$ cat config.mk
export PLATFORM = ihp-sg13g2
export DESIGN_NAME = noc_ingress_fifo
export DESIGN_NICKNAME = d
export VERILOG_FILES = /design/src/rtl/noc_ingress_fifo.sv
export SDC_FILE = /design/constraint.sdc
export NUM_CORES = 2
export LEC_CHECK = 0
export BUFFER_PORTS_ARGS = -buffer_cell sg13g2_buf_2
export CORE_ASPECT_RATIO = 1.1
export CORE_MARGIN = 24
export CORE_UTILIZATION = 40
export CTS_BUF_LIST = sg13g2_buf_4
export CTS_CLUSTER_DIAMETER = 120
export DETAILED_ROUTE_END_ITERATION = 8
export PLACE_DENSITY = 0.57
export SYNTH_ARGS = -nofsm -noshare
export SYNTH_HDL_FRONTEND = slang
export SYNTH_SLANG_ARGS = --single-unit
$ cat constraint.sdc
create_clock -name clk -period 3.6 [get_ports clk]
set_input_delay 0.36 -clock clk [delete_from_list [all_inputs] [get_ports clk]]
set_output_delay 0.36 -clock clk [all_outputs]
set_load 0.02 [all_outputs]
$ cat src/rtl/noc_ingress_fifo.sv
// NOC ingress stage: registers the {ctl,data} byte stream, finds the command
// byte on the falling edge of ctl, decodes it, and pushes the command word and
// its trailing payload bytes into a synchronous FIFO for the permutation engine.
module noc_ingress_fifo #(
  parameter int DEPTH = 256,
  parameter int WIDTH = 9
) (
  input  logic                       clk,
  input  logic                       rst,
  input  logic                       noc_to_dev_ctl,
  input  logic [7:0]                 noc_to_dev_data,
  input  logic                       rd_en,
  output logic [WIDTH-1:0]           data_out,
  output logic                       empty,
  output logic                       full,
  output logic [$clog2(DEPTH):0]     count,
  output logic                       overflow,
  output logic [1:0]                 cmd_type,
  output logic [3:0]                 alen,
  output logic [7:0]                 dlen,
  output logic                       busy
);

  localparam int AW = $clog2(DEPTH);
  localparam int CW = AW + 1;

  typedef enum logic [1:0] {
    CMD_NONE = 2'd0,
    CMD_WR   = 2'd1,
    CMD_RD   = 2'd2
  } cmd_e;

  localparam logic [2:0] OP_RD = 3'b001;
  localparam logic [2:0] OP_WR = 3'b010;

  logic [WIDTH-1:0] in_q, in_d;
  logic             ctl_q, ctl_d;
  logic [9:0]       cnt_q, cnt_d;
  cmd_e             cmd_type_q, cmd_type_d;
  logic [3:0]       alen_q, alen_d;
  logic [7:0]       dlen_q, dlen_d;

  logic [AW-1:0]    wr_ptr_q, wr_ptr_d;
  logic [AW-1:0]    rd_ptr_q, rd_ptr_d;
  logic [CW-1:0]    count_q, count_d;
  logic [WIDTH-1:0] data_out_q, data_out_d;
  logic             overflow_q, overflow_d;

  logic [WIDTH-1:0] mem [DEPTH];

  logic             ctl_fall;
  logic             wr_req;
  logic             do_wr;
  logic             do_rd;
  logic             empty_w;
  logic             full_w;
  logic [3:0]       alen_new;
  logic [7:0]       dlen_new;

  // in_q still holds the last ctl=1 byte when ctl drops, so it is the command
  assign ctl_fall = ctl_q & ~noc_to_dev_ctl;
  assign alen_new = 4'd1 << in_q[7:6];
  assign dlen_new = 8'd1 << in_q[5:3];

  assign empty_w = (count_q == CW'(0));
  assign full_w  = (count_q == CW'(DEPTH));

  // Input capture, command decode and payload counter
  always_comb begin
    in_d       = {noc_to_dev_ctl, noc_to_dev_data};
    ctl_d      = noc_to_dev_ctl;
    cnt_d      = cnt_q;
    cmd_type_d = cmd_type_q;
    alen_d     = alen_q;
    dlen_d     = dlen_q;
    if (ctl_fall) begin
      // Decode straight from in_q; the registered lengths are a cycle stale
      alen_d = alen_new;
      dlen_d = dlen_new;
      case (in_q[2:0])
        OP_WR: begin
          cmd_type_d = CMD_WR;
          cnt_d      = 10'(alen_new) + 10'(dlen_new) + 10'd2;
        end
        OP_RD: begin
          cmd_type_d = CMD_RD;
          cnt_d      = 10'(alen_new) + 10'd2;
        end
        default: begin
          cmd_type_d = cmd_type_q;
          cnt_d      = cnt_q;
        end
      endcase
    end else if (cnt_q != 10'd0) begin
      cnt_d = cnt_q - 10'd1;
    end
  end

  // FIFO pointer, occupancy, read data and overflow next-state
  always_comb begin
    wr_req     = ctl_fall | (cnt_q != 10'd0);
    do_wr      = wr_req & ~full_w;
    do_rd      = rd_en & ~empty_w;
    wr_ptr_d   = wr_ptr_q;
    rd_ptr_d   = rd_ptr_q;
    data_out_d = data_out_q;
    overflow_d = overflow_q | (wr_req & full_w);
    if (do_wr) begin
      wr_ptr_d = wr_ptr_q + AW'(1);
    end
    if (do_rd) begin
      rd_ptr_d   = rd_ptr_q + AW'(1);
      data_out_d = mem[rd_ptr_q];
    end
    count_d = count_q + CW'(do_wr) - CW'(do_rd);
  end

  // State registers with synchronous reset
  always_ff @(posedge clk) begin
    if (rst) begin
      in_q       <= '0;
      ctl_q      <= 1'b0;
      cnt_q      <= '0;
      cmd_type_q <= CMD_NONE;
      alen_q     <= '0;
      dlen_q     <= '0;
      wr_ptr_q   <= '0;
      rd_ptr_q   <= '0;
      count_q    <= '0;
      data_out_q <= '0;
      overflow_q <= 1'b0;
    end else begin
      in_q       <= in_d;
      ctl_q      <= ctl_d;
      cnt_q      <= cnt_d;
      cmd_type_q <= cmd_type_d;
      alen_q     <= alen_d;
      dlen_q     <= dlen_d;
      wr_ptr_q   <= wr_ptr_d;
      rd_ptr_q   <= rd_ptr_d;
      count_q    <= count_d;
      data_out_q <= data_out_d;
      overflow_q <= overflow_d;
    end
  end

  // FIFO storage; contents are don't-care once the pointers are reset
  always_ff @(posedge clk) begin
    if (!rst && do_wr) begin
      mem[wr_ptr_q] <= in_q;
    end
  end

  assign data_out = data_out_q;
  assign empty    = empty_w;
  assign full     = full_w;
  assign count    = count_q;
  assign overflow = overflow_q;
  assign cmd_type = cmd_type_q;
  assign alen     = alen_q;
  assign dlen     = dlen_q;
  assign busy     = (cnt_q != 10'd0);

endmodule

* Word level (Yosys, flattened, before mapping)
Memories as Yosys holds them, arrays and structs flattened. A register that Yosys moved wholly into a read port is not among the register bits.
Cells that the tools add are included.
** Word-level totals
- RAM bits :: 2304
- Output and inout port bits :: 36
- Bits of input ports :: 12
- Flip-flop bits (word level) :: 60
- Memories kept :: 1
- Logic and storage cells :: 48
** Cells by class
- Reduce and logical (&&, ||, !) cells :: 8
- Shift operators :: 2
- Muxes and demuxes :: 6
- Eq/ne operators :: 4
- Bitwise gates (word level) :: 9
- Add/sub/neg operators :: 8
** Memories
- mem :: words 256, bits a word 9, read ports 1, clocked after memory_dff 1, write ports 1, line 49 : logic [WIDTH-1:0] mem [DEPTH];
** Operators with widths (count)
- 10-bit 2-to-1 mux :: 2
- 10-bit one-hot mux with 2 select lines :: 1
- 8-bit by 1-bit adder with 8-bit output, second input constant :: 2
- 9-bit by 2-bit adder with 10-bit output, second input constant :: 1
- 10-bit nonzero test :: 1
- 10-bit by 1-bit subtractor with 10-bit output, second input constant :: 1
- 4-bit by 8-bit adder with 9-bit output :: 1
- 9-bit by 1-bit adder with 9-bit output :: 1
- 9-bit == test, second input constant :: 1
- 9-bit logical NOT :: 1
- 9-bit by 1-bit subtractor with 9-bit output :: 1
- 1-bit by 3-bit << shifter with 8-bit output, first input constant :: 1
- 4-bit by 2-bit adder with 5-bit output, second input constant :: 1
- 1-bit bitwise AND :: 4
- 2-bit one-hot mux with 2 select lines :: 1
- 2-bit AND reduction :: 2
- 2-bit nonzero test :: 2
- 1-bit by 2-bit << shifter with 4-bit output, first input constant :: 1
- 3-bit by 1-bit == test with 1-bit output, second input constant :: 1
- 3-bit by 2-bit == test with 1-bit output, second input constant :: 1
- 3-bit by 1-bit inequality test with 1-bit output, second input constant :: 1
- 1-bit inverter :: 3
- 1-bit 2-to-1 mux :: 2
- 1-bit OR :: 2
- 2 further kinds :: 2

* Longest topological paths before layout
- Depth after elaboration :: 7
- Mapped depth :: 17
- Depth with buffers taken out :: 8

* Least setup slack after synthesis
No wires, ideal clock.
- Path type :: register -> register
- Start point :: register count_q[2], in the netlist count[2]
- End point :: memory mem[215][0]
- Data arrival time :: 1.709 ns
- Library setup time :: 0.122 ns
- Slack :: 1.769 ns
- Required time :: 3.478 ns
- Period minus slack after synthesis :: 1.831 ns
- Buffers on the path :: 8
- Stages on the path, launching flop included :: 17
- Cells stage by stage :: dfrbpq_1 -> buf_2 -> or4_1 -> buf_2 -> nor3_2 -> a21oi_2 -> buf_8 -> and2_2 -> buf_8 -> nand3_1 -> buf_8 -> nor2_2 -> buf_8 -> buf_16 -> nand2_2 -> buf_16 -> mux2_1
** Between the ends
- Cells in the longest elaborated chain, start to end :: 6
** Ends and longest elaborated chain
- start: declaration :: line 45 : logic [CW-1:0] count_q, count_d;
- start signal: assignment :: line 141 : count_q <= count_d;
- 9-bit == test :: line 66 : assign full_w = (count_q == CW'(DEPTH));
- via full :: line 15 : output logic full,
- 1-bit inverter :: line 102 : do_wr = wr_req & ~full_w;
- 1-bit bitwise AND :: line 102
- 1-bit logical AND :: line 149 : if (!rst && do_wr) begin
- 1-bit 2-to-1 mux :: line 149
- 1-bit 2-to-1 mux (not written as such) :: line 150 : mem[wr_ptr_q] <= in_q;
- end: declaration :: line 49
The timed path passes the listed nets, and every way through them passes these cells.

==> results_dict.tcl <==
set metrics [dict create \
    place_area_sq_mm 0.221 \
    violations "fanout limit" \
    end_kind "flip-flop" \
    setup_viol 0 \
    die_h_microns 805 \
    hp-start "mem[114][3]$_DFFE_PP_" \
    ant_nets 0 \
    tightest_slew_ns 1.23 \
    hpwl_mm 390 \
    maxSlewHeadroom 0.509 \
    initial_core_util 0.403 \
    crit_arrival_ns 3.91 \
    min_period_ns 3.26 \
    cts_buffers 370 \
    ys_ff_latch 2372 \
    syn_area_per_cell_sq_um 24.4 \
    antenna_found_initial 13 \
    fin_skew_ns 0.0717 \
    grt_use_total 0.106 \
    clk_path_buf_depth 4 \
    yosysWarnings 1 \
    port_buffers 47 \
    drtPass1Iterations 5 \
    rr_startpoint "rd_ptr_q[0]$_SDFFE_PP0P_" \
    hold_class "reg2reg" \
    powerDensity_mw_per_mm2 240 \
    stdcell_area_sq_mm 0.227 \
    critPathMaxFanout 8 \
    status "complete, but fails checks" \
    vdd_ir_drop_max_mv 5.07 \
    grt_first_pass_wirelength_mm 701 \
    grt_overflow 0 \
    crit_path_start_kind "flip-flop" \
    vias 73900 \
    max_freq_ghz 0.307 \
    clock_sinks 2372 \
    drc 0 \
    fin_crit_sh 0.905 \
    core_region_area_sq_mm 0.517 \
    finalWirelength_mm 506 \
    synth_area_leader_cell "dfrbpq_1" \
    die_area_sq_mm 0.592 \
    p_leak_uw 19.2 \
    yosysTopAreaCellShare 0.558 \
    drive_gt1_frac 0.0608 \
    htreeDepth 6 \
    drv_cap 0 \
    grt_pass1_vias 77500 \
    rows 199 \
    ys_seq_area_frac 0.558 \
    tap-cell-count 0 \
    synth_cell_type_count 39 \
    syn-cell-area_sq_mm 0.208 \
    cts_tree "built" \
    via_per_inst 6.38 \
    synthToLayoutAreaGrowth_pct 9.08 \
    root_buffer "buf_4" \
    worstSkewPairLatency_ns 0.78 \
    nets 11600 \
    maxSlewViolCount 0 \
    rsz0062_at_grt "false" \
    gp_congestion 0.496 \
    clkTransAtPathRegs_ns 0.07 \
    io_pins 48 \
    startpoint "rd_ptr_q[0]$_SDFFE_PP0P_" \
    mostFrequentLayoutCells "dfrbpq_1 (2372), tiehi (2372), mux2_1 (1901), buf_1 (1058), o21ai_1 (788)" \
    hold_violations 0 \
    crit_required_ns 4.25 \
    dieWidth_microns 736 \
    synth_area_leaders "dfrbpq_1 (56%), mux2_1 (17%), mux4_1 (9.0%), o21ai_1 (3.4%), buf_8 (3.0%)" \
    path_class "reg2reg" \
    routedWlPerCell_microns 43.7 \
    synth_ff_type "dfrbpq_1" \
    syn_inst 8535 \
    drv_fanout 1 \
    grt_max_degree 9 \
    timing.setup.tns_ns 0 \
    drtIter0Drc 4374 \
]
## flip-flops by register name (all words and copies together) (netlist names), 4 cells and up
name / count
dlen: 8
alen: 4
data_out: 9
wr_ptr_q: 8
rd_ptr_q: 8
count: 9
in_q: 9
mem: 2304
cnt_q: 10
## cells by family (layout without fill, tap and decap cells)
family / Yosys count / count (layout) / synth area share
multiplexers: 2393 / 2393 / 0.256
XOR/XNOR: 25 / 25 / 0.00174
other: 1 / 2384 / 0.0000349
buffers and inverters: 1043 / 1711 / 0.0692
flip-flops: 2372 / 2372 / 0.558
AND/OR/NAND/NOR: 1630 / 1630 / 0.0650
AO/OA/AOI/OAI: 1071 / 1071 / 0.0500
## metrics by stage
step / total power [uW] / hold slack [ns] / setup slack (ns) / utilization / cells
after floorplan: 42800 / 0.260 / 1.77 / - / 10900
after global placement: 44600 / 0.269 / 0.308 / 0.427 / 11200
after detailed placement: 44700 / 0.274 / 0.280 / 0.427 / 11200
after CTS: 54400 / 0.00737 / 0.266 / 0.439 / 11600
after global routing: 55800 / 0.0858 / 0.178 / 0.439 / 11600
final: 54500 / 0.288 / 0.344 / 0.439 / 11600
## worst max-delay path: stages, from the launching register on
cell	delay [ns]
dfrbpq_1	0.62
buf_2	0.31
buf_1	0.36
buf_1	0.44
mux4_1	0.35
mux4_1	0.33
mux4_1	0.32
nor4_1	0.29
nor4_1	0.12
## cells in the mapped netlist, types with 2 or more instances
cell type	count
buf_8	265
nor2_1	182
nand3_1	169
nand2b_1	224
and3_1	7
inv_1	20
buf_1	359
a221oi_1	91
and2_1	19
nand2_1	739
nor2_2	5
o21ai_1	788
a22oi_1	75
buf_2	200
and4_1	2
nand3b_1	6
buf_16	24
xor2_1	12
nand4_1	37
a21oi_1	102
nor3_1	63
or3_1	4
dfrbpq_1	2372
mux4_1	492
nand2_2	82
nor4_1	27
nor2b_1	28
xnor2_1	13
or2_1	24
mux2_1	1901
a21o_1	14
buf_4	175
nor3_2	2
or4_1	7
## worst paths after layout
path	end	slack, ns	cells past startpoint
worst max-delay path	data_out[1]$_SDFFE_PP0P_	0.34	8
worst min-delay path	mem[114][3]$_DFFE_PP_	0.29	2
worst max register to register	data_out[1]$_SDFFE_PP0P_	0.34	8
worst min register to register	mem[114][3]$_DFFE_PP_	0.29	2
## where the power goes
| group | internal (uW) | total, uW | switching [uW] |
|---|---|---|---|
| combinational | 3970 | 7850 | 3880 |
| sequential | 36000 | 36300 | 261 |
| clock | 4040 | 10300 | 6280 |
| total | 44000 | 54500 | 10400 |
## layer usage
| layer | up-vias | wire (microns) | GRT usage |
|---|---|---|---|
| Metal4 | 100 | 21100 | 0.00597 |
| Metal5 | - | 2720 | 0.00165 |
| Metal3 | 1786 | 227000 | 0.174 |
| Metal2 | 35500 | 255000 | 0.250 |
| Metal1 | 36500 | - | - |
## timing repair
action	in CTS	in global routing
gates resized for setup	0	0
hold buffers	18	3
setup buffers	0	0
hold endpoints to repair	35	5
## layout make-up
cell class | instances | area [sq um]
Sequential cell | 2372 | 116000
Clock buffer | 393 | 5700
Inverter | 20 | 109
Clock inverter | 2 | 16.3
Tie cell | 2372 | 17200
Multi-Input combinational cell | 5119 | 77500
Antenna cell | 12 | 65.3
Timing Repair Buffer | 1296 | 10200
Fill cell | 29700 | 290000
(Power assumes the default switching activity.)
